===== src/rtl/ifu_inst_mem_responder_if.sv =====
// IFU fetch handshake plus instruction-memory read port, bundled for the responder.
// The slave modport is the responder's view; the master modport drives it (IFU + memory).
interface ifu_inst_mem_responder_if #(
  parameter int BITS_W = 32,
  parameter int INST_W = 32
);
  logic [BITS_W-1:0] ifu_pc;
  logic              ifu_pc_valid;
  logic              ifu_pc_ready;
  logic [INST_W-1:0] ifu_inst;
  logic              ifu_inst_valid;
  logic              ifu_inst_ready;
  logic              ifu_inst_err;
  logic              flush;
  logic              mem_req;
  logic [BITS_W-1:0] mem_addr;
  logic              mem_gnt;
  logic              mem_rvalid;
  logic [INST_W-1:0] mem_rdata;
  logic              mem_rerr;

  modport slave (
    input  ifu_pc, ifu_pc_valid, ifu_inst_ready, flush,
    input  mem_gnt, mem_rvalid, mem_rdata, mem_rerr,
    output ifu_pc_ready, ifu_inst, ifu_inst_valid, ifu_inst_err,
    output mem_req, mem_addr
  );

  modport master (
    output ifu_pc, ifu_pc_valid, ifu_inst_ready, flush,
    output mem_gnt, mem_rvalid, mem_rdata, mem_rerr,
    input  ifu_pc_ready, ifu_inst, ifu_inst_valid, ifu_inst_err,
    input  mem_req, mem_addr
  );
endinterface


===== src/rtl/ifu_inst_mem_responder.sv =====
// Memory-side responder for IFU fetches: one PC in, one memory read, one instruction out,
// with flush, address-window checking and a grant-to-data timeout.
module ifu_inst_mem_responder #(
  parameter int                BITS_W    = 32,
  parameter int                INST_W    = 32,
  parameter logic [BITS_W-1:0] ADDR_BASE = 32'h8000_0000,
  parameter logic [BITS_W-1:0] ADDR_SIZE = 32'h0800_0000,
  parameter int                TIMEOUT   = 255
) (
  input logic                      clk,
  input logic                      rst,
  ifu_inst_mem_responder_if.slave  bus
);

  typedef enum logic [1:0] {IDLE, REQ, WAIT, RESP} state_t;

  state_t            r_state, w_state_nxt;
  logic [BITS_W-1:0] r_pc, w_pc_nxt;
  logic [INST_W-1:0] r_inst, w_inst_nxt;
  logic              r_err, w_err_nxt;
  logic              r_drop, w_drop_nxt;
  logic [15:0]       r_cnt, w_cnt_nxt;

  logic [BITS_W:0]   w_off;
  logic              w_illegal;
  logic [16:0]       w_cnt_inc;
  logic              w_tmo;

  // One extra bit keeps the window offset from wrapping for PCs near the top of the space.
  assign w_off     = {1'b0, bus.ifu_pc} - {1'b0, ADDR_BASE};
  assign w_illegal = (|bus.ifu_pc[1:0]) || (bus.ifu_pc < ADDR_BASE) ||
                     (w_off >= {1'b0, ADDR_SIZE});

  // w_cnt_inc counts WAIT cycles including the current one.
  assign w_cnt_inc = {1'b0, r_cnt} + 17'd1;
  assign w_tmo     = (w_cnt_inc == 17'(TIMEOUT));

  assign bus.ifu_pc_ready   = (r_state == IDLE);
  assign bus.mem_req        = (r_state == REQ);
  assign bus.mem_addr       = r_pc;
  assign bus.ifu_inst_valid = (r_state == RESP);
  assign bus.ifu_inst       = r_inst;
  assign bus.ifu_inst_err   = r_err;

  always_comb begin
    w_state_nxt = r_state;
    w_pc_nxt    = r_pc;
    w_inst_nxt  = r_inst;
    w_err_nxt   = r_err;
    w_drop_nxt  = r_drop;
    w_cnt_nxt   = r_cnt;
    unique case (r_state)
      IDLE: begin
        if (bus.ifu_pc_valid) begin
          w_pc_nxt = bus.ifu_pc;
          if (w_illegal) begin
            w_state_nxt = RESP;
            w_inst_nxt  = '0;
            w_err_nxt   = 1'b1;
          end else begin
            w_state_nxt = REQ;
          end
        end
      end
      REQ: begin
        // The request cannot be withdrawn, so a flush here is remembered until the data returns.
        if (bus.flush) w_drop_nxt = 1'b1;
        if (bus.mem_gnt) begin
          w_state_nxt = WAIT;
          w_cnt_nxt   = '0;
        end
      end
      WAIT: begin
        w_cnt_nxt = w_cnt_inc[15:0];
        if (bus.flush) w_drop_nxt = 1'b1;
        if (bus.mem_rvalid || w_tmo) begin
          if (bus.flush || r_drop) begin
            w_state_nxt = IDLE;
            w_drop_nxt  = 1'b0;
          end else begin
            w_state_nxt = RESP;
            w_inst_nxt  = bus.mem_rvalid ? bus.mem_rdata : '0;
            w_err_nxt   = bus.mem_rvalid ? bus.mem_rerr  : 1'b1;
          end
        end
      end
      RESP: begin
        if (bus.ifu_inst_ready || bus.flush) w_state_nxt = IDLE;
      end
      default: w_state_nxt = IDLE;
    endcase
  end

  always_ff @(posedge clk or negedge rst) begin
    if (!rst) begin
      r_state <= IDLE;
      r_pc    <= '0;
      r_inst  <= '0;
      r_err   <= 1'b0;
      r_drop  <= 1'b0;
      r_cnt   <= '0;
    end else begin
      r_state <= w_state_nxt;
      r_pc    <= w_pc_nxt;
      r_inst  <= w_inst_nxt;
      r_err   <= w_err_nxt;
      r_drop  <= w_drop_nxt;
      r_cnt   <= w_cnt_nxt;
    end
  end

endmodule


===== src/flat_wrapper.sv =====
// flat-port wrapper written by rule: the top's interface ports become plain ports
module ifu_inst_mem_responder_flat 
#(
  parameter int                BITS_W    = 32,
  parameter int                INST_W    = 32,
  parameter logic [BITS_W-1:0] ADDR_BASE = 32'h8000_0000,
  parameter logic [BITS_W-1:0] ADDR_SIZE = 32'h0800_0000,
  parameter int                TIMEOUT   = 255
)
  (clk, rst, bus_ifu_pc, bus_ifu_pc_valid, bus_ifu_inst_ready, bus_flush, bus_mem_gnt, bus_mem_rvalid, bus_mem_rdata, bus_mem_rerr, bus_ifu_pc_ready, bus_ifu_inst, bus_ifu_inst_valid, bus_ifu_inst_err, bus_mem_req, bus_mem_addr);
  ifu_inst_mem_responder_if #(.BITS_W(BITS_W), .INST_W(INST_W)) bus_i ();
  input logic clk;
  input logic rst;
  input wire logic [$bits(bus_i.ifu_pc)-1:0] bus_ifu_pc;
  input wire logic [$bits(bus_i.ifu_pc_valid)-1:0] bus_ifu_pc_valid;
  input wire logic [$bits(bus_i.ifu_inst_ready)-1:0] bus_ifu_inst_ready;
  input wire logic [$bits(bus_i.flush)-1:0] bus_flush;
  input wire logic [$bits(bus_i.mem_gnt)-1:0] bus_mem_gnt;
  input wire logic [$bits(bus_i.mem_rvalid)-1:0] bus_mem_rvalid;
  input wire logic [$bits(bus_i.mem_rdata)-1:0] bus_mem_rdata;
  input wire logic [$bits(bus_i.mem_rerr)-1:0] bus_mem_rerr;
  output wire logic [$bits(bus_i.ifu_pc_ready)-1:0] bus_ifu_pc_ready;
  output wire logic [$bits(bus_i.ifu_inst)-1:0] bus_ifu_inst;
  output wire logic [$bits(bus_i.ifu_inst_valid)-1:0] bus_ifu_inst_valid;
  output wire logic [$bits(bus_i.ifu_inst_err)-1:0] bus_ifu_inst_err;
  output wire logic [$bits(bus_i.mem_req)-1:0] bus_mem_req;
  output wire logic [$bits(bus_i.mem_addr)-1:0] bus_mem_addr;
  assign bus_i.ifu_pc = bus_ifu_pc;
  assign bus_i.ifu_pc_valid = bus_ifu_pc_valid;
  assign bus_i.ifu_inst_ready = bus_ifu_inst_ready;
  assign bus_i.flush = bus_flush;
  assign bus_i.mem_gnt = bus_mem_gnt;
  assign bus_i.mem_rvalid = bus_mem_rvalid;
  assign bus_i.mem_rdata = bus_mem_rdata;
  assign bus_i.mem_rerr = bus_mem_rerr;
  assign bus_ifu_pc_ready = bus_i.ifu_pc_ready;
  assign bus_ifu_inst = bus_i.ifu_inst;
  assign bus_ifu_inst_valid = bus_i.ifu_inst_valid;
  assign bus_ifu_inst_err = bus_i.ifu_inst_err;
  assign bus_mem_req = bus_i.mem_req;
  assign bus_mem_addr = bus_i.mem_addr;
  ifu_inst_mem_responder #(.BITS_W(BITS_W), .INST_W(INST_W), .ADDR_BASE(ADDR_BASE), .ADDR_SIZE(ADDR_SIZE), .TIMEOUT(TIMEOUT)) u_core (.clk(clk), .rst(rst), .bus(bus_i));
endmodule

===== config.mk =====
export PLATFORM = asap7
export DESIGN_NAME = ifu_inst_mem_responder_flat
export DESIGN_NICKNAME = d
export VERILOG_FILES = /design/src/rtl/ifu_inst_mem_responder_if.sv /design/src/rtl/ifu_inst_mem_responder.sv /design/src/flat_wrapper.sv
export SDC_FILE = /design/constraint.sdc
export NUM_CORES = 1
export LEC_CHECK = 0
export CORE_MARGIN = 1
export CORE_UTILIZATION = 47
export CORNER = TC
export CTS_CLUSTER_SIZE = 12
export DETAILED_ROUTE_END_ITERATION = 6
export DONT_BUFFER_PORTS = 1
export GPL_TIMING_DRIVEN = 0
export PLACE_DENSITY = 0.66
export SLEW_MARGIN = 20
export SYNTH_ARGS = -nofsm -noshare
export SYNTH_HDL_FRONTEND = slang
export SYNTH_SLANG_ARGS = --single-unit

===== constraint.sdc =====
# times in ps, capacitances in fF
create_clock -name clk -period 421 [get_ports clk]
set_clock_uncertainty 20 [all_clocks]
set_input_delay 105.25 -clock clk [delete_from_list [all_inputs] [get_ports clk]]
set_output_delay 105.25 -clock clk [all_outputs]
set_load 1 [all_outputs]

== After elaboration in Yosys (flattened, before gate mapping) ==
Index checks and enable logic that the tools add are counted.
Word-level totals
  word-level logic and storage cells: 58
  register bits: 84
Operators by class
  add/sub/neg operators: 2
  equality and inequality tests: 10
  $lt $le $gt $ge: 2
  reduce and logical (&&, ||, !) cells: 13
  multiplexer cells: 25
Operator list (count)
  $mux 32: 5
  $pmux 32 s2: 1
  $ge 33x28->1 const B: 1
  $sub 32x32->33 const B: 1
  $lt 32x32->1 const B: 1
  $pmux 16 s2: 1
  $add 16x1->17 const B: 1
  $eq 17x8->1 const B: 1
  $mux 16: 1
  $mux 2: 6
  $mux 1: 8
  $pmux 2 s4: 1
  $ne 2x1->1 const B: 3
  $ne 2x2->1 const B: 3
  $logic_or 1x1->1: 5
  $reduce_and 5->1: 1
  $eq 2x2->1 const B: 2
  $pmux 1 s2: 2
  $reduce_and 2->1: 2
  $reduce_and 4->1: 1
  $reduce_bool 2->1: 2
  $eq 2x1->1 const B: 1
  $logic_not 2->1: 1
  $reduce_or 2->1: 1

== Depth between registers and ports, before layout ==
Gate-level depths: netlist of the first run.
  depth after elaboration: 6
  depth in mapped cells: 9
  depth with buffers taken out: 6

== Least setup slack after synthesis of the first run ==
Ideal clock, no wire load.
  path type: reg-to-reg
  start: register u_core.r_cnt[2]
  end: register u_core.r_err (netlist: u_core.bus.ifu_inst_err)
  cell stages (with the launch flop): 10
  clock period less this slack: 378.2 ps
  data arrival time: 331.6 ps
  buffers on the path: 3
  data required time: 374.3 ps
  path slack: 42.8 ps
  cells stage by stage: DFFASRHQNx1 -> BUFx6f -> OR5x1 -> BUFx6f -> OR2x6 -> OR5x1 -> AOI211x1 -> OAI21x1 -> BUFx6f -> AOI22x1
On the way
  longest elaborated chain between the ends: 5
Ends and longest elaborated chain
  start: declaration: RTL line ifu_inst_mem_responder.sv:22  | logic [15:0] r_cnt, w_cnt_nxt;
  start signal: assignment: RTL line ifu_inst_mem_responder.sv:108  | r_cnt <= w_cnt_nxt;
  $add 16x1->17: RTL line ifu_inst_mem_responder.sv:35  | assign w_cnt_inc = {1'b0, r_cnt} + 17'd1;
  $eq 17x8->1: RTL line ifu_inst_mem_responder.sv:36  | assign w_tmo = (w_cnt_inc == 17'(TIMEOUT));
  $logic_or 1x1->1: RTL line ifu_inst_mem_responder.sv:76  | if (bus.mem_rvalid || w_tmo) begin
  $ne 2x1->1 (no source line)
  $reduce_and 5->1 (no source line)
  end signal: assignment: RTL line ifu_inst_mem_responder.sv:106  | r_err <= w_err_nxt;
  end: declaration: RTL line ifu_inst_mem_responder.sv:20  | logic r_err, w_err_nxt;
Every way passes these cells.
A chain may end at the register's enable or synchronous reset.

== Worst setup path in the final report of the first run ==
  start: register u_core.r_cnt[3]
  end: register u_core.r_err (netlist: u_core.bus.ifu_inst_err)
The elaborated chain is that of the path after synthesis.

==> out/qor.yml, run 1 <==
timing:
  tns_ps: 0
  rsz0062_at_grt: "no"
  max_slew_margin_pct: 42.7
  worst_pin_slew_ps: 183
  setup_viol: 0
  finalCritPeriodShare_pct: 97.0
  final-max-slew-violation-count: 0
  fmax_mhz: 2450
  final.min_clock_period_ps: 409
  hold_viol_final: 0
synthesis:
  synth_simple_gate_area_share_pct: 13.7
  async_reset_ff_share_pct: 100
  ys_warn_count: 1
  ys_top_cells_by_area: "DFFASRHQNx1, AO22x2, AO21x1"
  synth.distinct_cells: 29
  synth_top_flop_cell: "DFFASRHQNx1"
  yosys-top-cells-count: "DFFASRHQNx1, INVx1, AO21x1"
  synth_fa_ha_area_share_pct: 0
  synth_comb_area_leader: "compound AO/OA/AOI/OAI gates"
  synth_most_common_cell: "DFFASRHQNx1"
  synth-xor-area-share_pct: 0.551
  synth_compound_area_share_pct: 21.7
  synth_seq_cells: 84
  netlist_instances: 385
  yosys.area.top_type: "DFFASRHQNx1"
  yosysTopAreaCellShare_pct: 54.7
  seq_area_frac_synth_pct: 54.7
  syn_area_um2: 58.3
  syn_avg_cell_area_um2: 0.151
cts:
  clock_latency_ps: 64
  clk_pin_slew_ps: 24
  cts_made_buffers: 9
  cts_tree: "done"
  cts_num_sinks: 84
  cts_max_path_buffers: 2
  cts-root-buf: "BUFx4"
  h-tree-depth: 3
floorplanning:
  ios: 140
  core_area_um2: 120
  die_h_um: 13.1
  floorplan.rows: 40
  start_util_pct: 48.7
  die_area_um2: 172
  chipWidth_um: 13.1
setup_path:
  crit_type: "register to register"
  endpoint: "u_core.bus.ifu_inst_err"
  crit_fanout: 10
  cp.arrival_ps: 433
  start_kind: "register"
  critPathRequiredTime_ps: 446
  rrSetupSlack_ps: 12
  ff2ff_path_depth: 8
  setup.worst_path.start: "u_core.r_cnt[3]"
  endpoint_kind: "register"
  reg2reg_to: "u_core.bus.ifu_inst_err"
  rr_startpoint: "u_core.r_cnt[3]"
min_path:
  hold_class: "input pin to async pin"
placement:
  dp_hpwl_um: 843
  globalplace.congestion: 0.550
  io_buffers: 0
power:
  pwr-share-comb_pct: 42.9
  total_power_uw: 967
  power.switching_uw: 366
  pwr-share-clk_pct: 14.6
  switching_share_pct: 37.9
  vdd_drop_max_mv: 7.58
  p_int_uw: 600
  power_leakage_uw: 0.0403
  powerDensity_mw_per_mm2: 14600
  sequentialPowerShare_pct: 42.6
cells_and_area:
  drive_gt1_share_pct: 19.4
  syn2layout_area_growth_pct: 13.4
  nNetsFinal: 552
  n_antenna_cell: 0
  nFillCells: 636
global_route:
  grt_pass1_wl_mm: 1.83
  grt_pass1_vias: 3454
  grt_start_max_net_pins: 85
  gr-usage-all-layers_pct: 8.19
  grt-ovfl-total: 0
routing:
  avgViaCountPerCell: 6.76
  wl_per_cell_um: 2.04
  m3WireLength_um: 487
  ant_nets: 0
  drc: 0
  wl_m2_um: 422
  vias: 3822
  first_pass_iters: 4
  route.m4.wl_um: 128
  wl_mm: 1.15
  dr.first_iter.drc_count: 156
run:
  maxCapViolations: 0
outcome:
  status: "finished, final reports clean"
## repair_timing
action / 4_1_cts / 5_1_grt
setup buffers: 0 / 0
hold buffers: 1 / 0
endpoints found under the hold margin: 84 / 0
## layout by cell type, fill, tap and decap left out, types with 6 or more instances in the layout
cell type | synthesis | routed
NOR2x1 | 36 | 36
BUFx4 | 0 | 9
AO21x1 | 46 | 46
NAND2x1 | 6 | 6
TIEHIx1 | 1 | 84
DFFASRHQNx1 | 84 | 84
OA21x2 | 9 | 9
AND2x2 | 7 | 7
OR5x1 | 6 | 6
OAI21x1 | 14 | 14
OR3x1 | 10 | 10
OR4x1 | 8 | 8
INVx1 | 79 | 79
BUFx2 | 17 | 19
AO22x2 | 29 | 29
AND3x1 | 6 | 6
## power by group through the flow
stage	Sequential [uW]	Combinational [uW]	Clock (uW)
finish	411	414	141
global route	418	442	151
global placement	417	409	0
detailed placement	419	412	0
floorplan	413	365	0
CTS	412	419	144
## critical path, stage by stage, from the launching register on
cell and delay, ps:
DFFASRHQNx1 81, OR5x1 57, BUFx6f 25, OR2x6 29, OR5x1 47, AOI211x1 37, OAI21x1 39, BUFx6f 34
AOI22x1 16
## area by class of cell
class | count | area (um^2) | share of cell area [%]
multi-input combinational | 199 | 21.0 | 31.7
timing repair buffer | 1 | 0.175 | 0.265
tap | 80 | 2.33 | 3.53
tie | 84 | 3.67 | 5.56
sequential | 84 | 31.8 | 48.2
clock buffer | 13 | 1.41 | 2.14
inverter | 79 | 3.46 | 5.23
buffer | 22 | 1.97 | 2.98
clock inverter | 3 | 0.248 | 0.375
## flip-flops by register name, indices dropped and copies added, names as in the netlist
signal and flops:
u_core.bus.ifu_inst 32, u_core.bus.mem_addr 32, u_core.r_cnt 16, u_core.r_state 2, u_core.bus.ifu_inst_err 1, u_core.r_drop 1
## worst min path at each step
stage / from / endpoint / slack [ps] / depth (start not counted)
floorplan: u_core.bus.ifu_inst_err / u_core.bus.ifu_inst_err / 38 / 1
global placement: u_core.bus.ifu_inst_err / u_core.bus.ifu_inst_err / 40 / 1
detailed placement: u_core.bus.ifu_inst_err / u_core.bus.ifu_inst_err / 41 / 1
CTS: bus_mem_rerr / u_core.bus.ifu_inst_err / 19 / 2
global route: bus_ifu_pc[8] / u_core.bus.mem_addr[8] / 16 / 1
finish: rst / u_core.r_cnt[11] / 16 / 1
## cell families (layout without fill, tap and decap cells)
logic type | after synthesis | in the layout
xor gates and xnor gates | 2 | 2
AOI/OAI and AO/OA | 112 | 112
DFF | 84 | 84
buffers and inverters | 101 | 118
other | 1 | 84
and+or+nand+nor | 85 | 85
## stage by stage
stage,std cells,setup slack [ps],cell area (um^2),hold WS [ps],util [%]
finish,565,12.5,66.1,15.5,55.3
global route,565,3.05,66.1,15.8,55.3
CTS,565,11.4,66.1,18.8,55.3
detailed placement,548,11.2,64.2,41.0,53.7
global placement,548,13.0,64.2,39.7,53.7
floorplan,468,42.8,61.9,37.5,-
## per-layer routing
layer,global-route usage [%],up-vias
M1,-,1372
M2,19.0,2046
M3,13.5,285
M4,3.16,113
M5,5.41,6
M6,0,0
M7,0,-
Note: power is estimated with default switching activity, not from simulation.
==> inputs of run 2 (changes only) <==
--- a/config.mk
+++ b/config.mk
@@ -6,4 +6,5 @@
 export NUM_CORES = 1
 export LEC_CHECK = 0
+export CORE_ASPECT_RATIO = 0.9
 export CORE_MARGIN = 1
 export CORE_UTILIZATION = 47
@@ -18,2 +19,3 @@
 export SYNTH_HDL_FRONTEND = slang
 export SYNTH_SLANG_ARGS = --single-unit
+export TNS_END_PERCENT = 1
--- a/constraint.sdc
+++ b/constraint.sdc
@@ -4,3 +4,3 @@
 set_input_delay 105.25 -clock clk [delete_from_list [all_inputs] [get_ports clk]]
 set_output_delay 105.25 -clock clk [all_outputs]
-set_load 1 [all_outputs]
+set_load 10 [all_outputs]
==> out/qor.yml, run 2 (synthesis results as in run 1) <==
outcome:
  status: "finished, final reports clean"
cells_and_area:
  drive_gt1_share_pct: 19.4  # unchanged
  nNetsFinal: 552  # unchanged
  n_antenna_cell: 0  # unchanged
  syn2layout_area_growth_pct: 13.4  # about the same
  layout_common_cells: "DFFASRHQNx1, TIEHIx1, INVx1"
  instances_no_fill: 561  # -0.71%
run:
  maxCapViolations: 0  # unchanged
floorplanning:
  chipWidth_um: 13.7  # +4.6%
  die_area_um2: 173  # about the same
  floorplan.rows: 38  # -5.0%
  ios: 140  # unchanged
  core_area_um2: 120  # about the same
  start_util_pct: 48.7  # about the same
  die_h_um: 12.6  # -4.3%
routing:
  avgViaCountPerCell: 6.83  # +0.92%
  wl_mm: 1.14  # -0.78%
  wl_per_cell_um: 2.03  # about the same
  ant_nets: 0  # unchanged
  drc: 0  # unchanged
  vias: 3830  # +0.21%
  dr.first_iter.drc_count: 115  # -26%
  first_pass_iters: 4  # unchanged
setup_path:
  max_stage_delay_ps: 82  # about the same
  endpoint_kind: "register"
  cp.arrival_ps: 434  # about the same
  crit_fanout: 10  # unchanged
  path_common_cell: "BUFx6f"
  rr_startpoint: "u_core.r_cnt[3]"
  critPathRequiredTime_ps: 448  # +2 ps
  setup.worst_path.start: "u_core.r_cnt[3]"
  crit_type: "register to register"
  slowest_stage: "DFFASRHQNx1"
  path_cells: "OR5x1 > BUFx6f > OR4x1 > OA22x2 > AOI211x1 > OAI21x1 > BUFx6f > AOI22x1"
  start_kind: "register"
timing:
  finalCritPeriodShare_pct: 96.8  # -0.25 points
  rsz0062_at_grt: "no"
  worst_pin_slew_ps: 179  # -4.74 ps
  setup_viol: 0  # unchanged
  fmax_mhz: 2450  # +0.26%
  tns_ps: 0  # unchanged
  hold_viol_final: 0  # unchanged
  final.min_clock_period_ps: 407  # -1.06 ps
  final-max-slew-violation-count: 0  # unchanged
  max_slew_margin_pct: 44.2  # +1.5 points
power:
  total_power_uw: 1320  # +36%
  sequentialPowerShare_pct: 31.3  # -11 points
  powerDensity_mw_per_mm2: 19900  # +36%
  pwr-share-comb_pct: 57.5  # +15 points
  power_leakage_uw: 0.0405  # +0.55%
  vdd_drop_max_mv: 5.90  # -22%
  switching_share_pct: 54.0  # +16 points
  pwr-share-clk_pct: 11.2  # -3.4 points
  p_int_uw: 605  # +0.81%
  power.switching_uw: 711  # +94%
cts:
  cts_made_buffers: 9  # unchanged
  cts_tree: "done"
  clk_pin_slew_ps: 25  # about the same
  cts_num_sinks: 84  # unchanged
  h-tree-depth: 3  # unchanged
  clock_latency_ps: 65  # about the same
  cts_max_path_buffers: 2  # unchanged
  cts-root-buf: "BUFx4"
global_route:
  grt-ovfl-total: 0  # unchanged
  grt_start_max_net_pins: 85  # unchanged
  grt_pass1_vias: 3322  # -3.8%
  gr-usage-all-layers_pct: 7.99  # -0.20 points
  grt_pass1_wl_mm: 1.75  # -4.2%
placement:
  dpl.cell_count: 544  # -0.73%
  io_buffers: 0  # unchanged
  dp_hpwl_um: 847  # +0.51%
  globalplace.congestion: 0.563  # +2.3%
min_path:
  hold_class: "input pin to async pin"
run 2: changes by cell type in the layout (fill, tap and decap cells not counted), sizes merged:
cell,delta
BUF,-1
INV,+1
run 2: area by class of cell:
type	instances	area, um^2
plain buffers	22	1.97
clock buffers	12	1.40
clock inverters	4	0.365
fillers	622	53.6
inverters	79	3.46
multi-input cells	199	21.0
flip-flops and latches	84	31.8
well taps	76	2.22
tie cells	84	3.67
repair buffers	1	0.175
run 2: power groups by stage:
stage	clock network, uW	logic, uW	registers (uW)
2_1_floorplan	0	706	413
3_3_place_gp	0	750	417
3_5_place_dp	0	753	419
4_1_cts	152	760	412
5_1_grt	159	780	417
6_report	148	757	411
run 2: critical path, delay by kind of cell, from the launching register on:
kind	cells	cell delay [ps]
flops	1	82
compound gates	4	119
buf+inv	2	59
simple gates	2	104
run 2: what timing repair did:
action                                  CTS  global route
endpoints found under the hold margin    84             0
endpoints found under the setup margin    0             0
setup buffers                             0             0
hold buffers                              1             0
run 2: path summary, 6_finish.rpt:
kind	end	slack (ps)	cells after the start
min in group clk	u_core.bus.ifu_inst_err	18	2
hold / removal	u_core.bus.mem_addr[15]	17	1
setup / recovery	u_core.bus.ifu_inst_err	14	8
max in group asynchronous	u_core.bus.ifu_inst[13]	301	1
hold reg to reg	u_core.bus.ifu_inst_err	40	1
setup reg to reg	u_core.bus.ifu_inst_err	14	8
run 2: metrics by stage:
stage	hold WS, ps	utilization [%]	instance area (um^2)	worst slack (ps)
global route	13.8	55.2	66.0	2.79
global placement	39.8	53.6	64.1	12.8
CTS	16.6	55.2	66.0	14.2
detailed placement	40.1	53.6	64.1	13.7
finish	16.7	55.2	66.0	13.5
floorplan	37.5	-	61.9	42.8
run 2: per-layer routing:
layer  global-route usage [%]  share of wire, %  wire (um)  up-vias
M7                          0                 0          0        -
M6                          0                 0          0        0
M5                       4.20               7.4         84        0
M4                       4.43                13        147       97
M3                       13.5                43        491      284
M2                       17.9                37        418     2077
M1                          -                 -          -     1372
==> inputs of run 3 (changes only) <==
- RECOVER_POWER: default -> 100
==> out/qor.yml, run 3 (synthesis results as in run 1) <==
outcome:
  status: "complete, but fails checks"
  violations: "slew limit"
cells_and_area:
  syn2layout_area_growth_pct: 13.2
  n_antenna_cell: 0  # unchanged
  nNetsFinal: 552  # unchanged
  utilization_pct: 55.1  # -0.085 points
  layout_common_cells: "DFFASRHQNx1, TIEHIx1, INVx1"
  drive_gt1_share_pct: 19.4  # unchanged
  nFillCells: 624  # +0.32%
placement:
  globalplace.congestion: 0.563  # unchanged
  io_buffers: 0  # unchanged
  dp_hpwl_um: 847  # unchanged
global_route:
  grt_pass1_wl_mm: 1.75  # unchanged
  grt-ovfl-total: 0  # unchanged
  gr-usage-all-layers_pct: 7.99  # unchanged
  grt_start_max_net_pins: 85  # unchanged
  grt_pass1_vias: 3322  # unchanged
power:
  power.switching_uw: 711  # about the same
  power_leakage_uw: 0.0403  # -0.42%
  switching_share_pct: 54.0  # about the same
  sequentialPowerShare_pct: 31.3  # about the same
  pwr-share-clk_pct: 11.2  # about the same
  p_int_uw: 605  # about the same
  pwr-share-comb_pct: 57.5  # about the same
  powerDensity_mw_per_mm2: 20000  # +0.16%
  vdd_drop_max_mv: 5.90  # about the same
routing:
  ant_nets: 0  # unchanged
  wl_mm: 1.14  # unchanged
  avgViaCountPerCell: 6.81  # -0.18%
  first_pass_iters: 4  # unchanged
  vias: 3823  # -0.18%
  wl_per_cell_um: 2.03  # unchanged
  drc: 0  # unchanged
  dr.first_iter.drc_count: 116  # +0.87%
setup_path:
  crit_fanout: 10  # unchanged
  path_common_cell: "BUFx6f"
  max_stage_delay_ps: 82  # about the same
  path_cells: "OR5x1 > BUFx6f > OR4x1 > OA22x2 > AOI211x1 > OAI21x1 > BUFx6f > AOI22x1"
  rr_startpoint: "u_core.r_cnt[3]"
  slowest_stage: "DFFASRHQNx1"
  start_kind: "register"
  critPathRequiredTime_ps: 448  # about the same
  rrSetupSlack_ps: 14  # about the same
  crit_type: "register to register"
  reg2reg_to: "u_core.bus.ifu_inst_err"
  cp.arrival_ps: 434  # about the same
  endpoint_kind: "register"
  ff2ff_path_depth: 8  # unchanged
timing:
  fmax_mhz: 2450  # unchanged
  setup_viol: 0  # unchanged
  rsz0062_at_grt: "no"
  hold_viol_final: 0  # unchanged
  final-max-slew-violation-count: 85  # +85
  tns_ps: 0  # unchanged
  max_slew_margin_pct: -25.5  # -70 points
  finalCritPeriodShare_pct: 96.8  # unchanged
  final.min_clock_period_ps: 407  # unchanged
  worst_pin_slew_ps: 402  # +223 ps
floorplanning:
  die_area_um2: 173  # unchanged
  start_util_pct: 48.7  # unchanged
  die_h_um: 12.6  # unchanged
  core_area_um2: 120  # unchanged
  floorplan.rows: 38  # unchanged
  ios: 140  # unchanged
  chipWidth_um: 13.7  # unchanged
cts:
  h-tree-depth: 3  # unchanged
  clock_latency_ps: 65  # about the same
  cts_num_sinks: 84  # unchanged
  cts-root-buf: "BUFx4"
  cts_tree: "done"
  cts_made_buffers: 9  # unchanged
  clk_pin_slew_ps: 26  # about the same
  cts_max_path_buffers: 2  # unchanged
min_path:
  hold_class: "input pin to register"
  min_to: "u_core.bus.ifu_inst_err"
  min_delay_path_depth: 2
  min_from: "bus_mem_rerr"
run:
  maxCapViolations: 0  # unchanged
==> run 3: cell types whose count changed in the layout (fill, tap and decap cells not counted) <==
cell,change
BUFx8,-1
BUFx2,+1
==> run 3: timing repair <==
item	4_1_cts	5_1_grt
setup buffers	0	0
hold buffers	1	0
hold endpoints to repair	84	0
==> run 3: stage by stage <==
| step | setup slack [ps] | hold WS (ps) | instances | instance area, um^2 | total power [uW] |
|---|---|---|---|---|---|
| global placement | 12.8 | 39.8 | 544 | 64.1 | 1170 |
| detailed placement | 13.7 | 40.1 | 544 | 64.1 | 1170 |
| finish | 13.5 | 18.1 | 561 | 65.9 | 1320 |
| floorplan | 42.8 | 37.5 | 468 | 61.9 | 1120 |
| global route | 2.79 | 13.8 | 561 | 65.9 | 1360 |
| CTS | 14.2 | 16.6 | 561 | 66.0 | 1320 |
==> run 3: layout make-up <==
cell class / count / area, um^2 / area share [%]
Tap cell: 76 / 2.22 / 3.36
Inverter: 79 / 3.46 / 5.24
Clock inverter: 4 / 0.365 / 0.553
Buffer: 22 / 1.97 / 2.98
Sequential cell: 84 / 31.8 / 48.3
Multi-Input combinational cell: 199 / 21.0 / 31.8
Tie cell: 84 / 3.67 / 5.57
Clock buffer: 12 / 1.40 / 2.12
Timing Repair Buffer: 1 / 0.0729 / 0.111
==> run 3: critical path: cells and delay by family, from the launching register on <==
| family | cells | cell delay (ps) |
|---|---|---|
| AO/OA/AOI/OAI | 4 | 119 |
| AND/OR/NAND/NOR | 2 | 104 |
| flip-flops | 1 | 82 |
| buffers and inverters | 2 | 59 |
==> run 3: worst max path at each step <==
stage,from,end,slack (ps)
after global routing,u_core.r_cnt[3],u_core.bus.ifu_inst_err,3
after global placement,u_core.r_cnt[3],u_core.bus.ifu_inst_err,13
final,u_core.r_cnt[3],u_core.bus.ifu_inst_err,14
after CTS,u_core.r_cnt[3],u_core.bus.ifu_inst_err,14
after detailed placement,u_core.r_cnt[2],u_core.bus.ifu_inst_err,14
after floorplan,u_core.r_cnt[2],u_core.bus.ifu_inst_err,43
==> run 3: power by group through the flow <==
stage / registers [uW] / clock network, uW / logic [uW]
3_3_place_gp: 417 / 0 / 750
6_report: 412 / 148 / 756
3_5_place_dp: 419 / 0 / 753
4_1_cts: 412 / 152 / 760
5_1_grt: 417 / 159 / 780
2_1_floorplan: 413 / 0 / 706
==> run 3: routing by layer <==
layer  wire length [um]  global-route usage, %  up-vias
M1                    -                      -     1372
M2                  418                   17.9     2072
M3                  491                   13.5      282
M4                  146                   4.43       97
M5                   84                   4.20        0
M6                    0                      0        0
M7                    0                      0        -
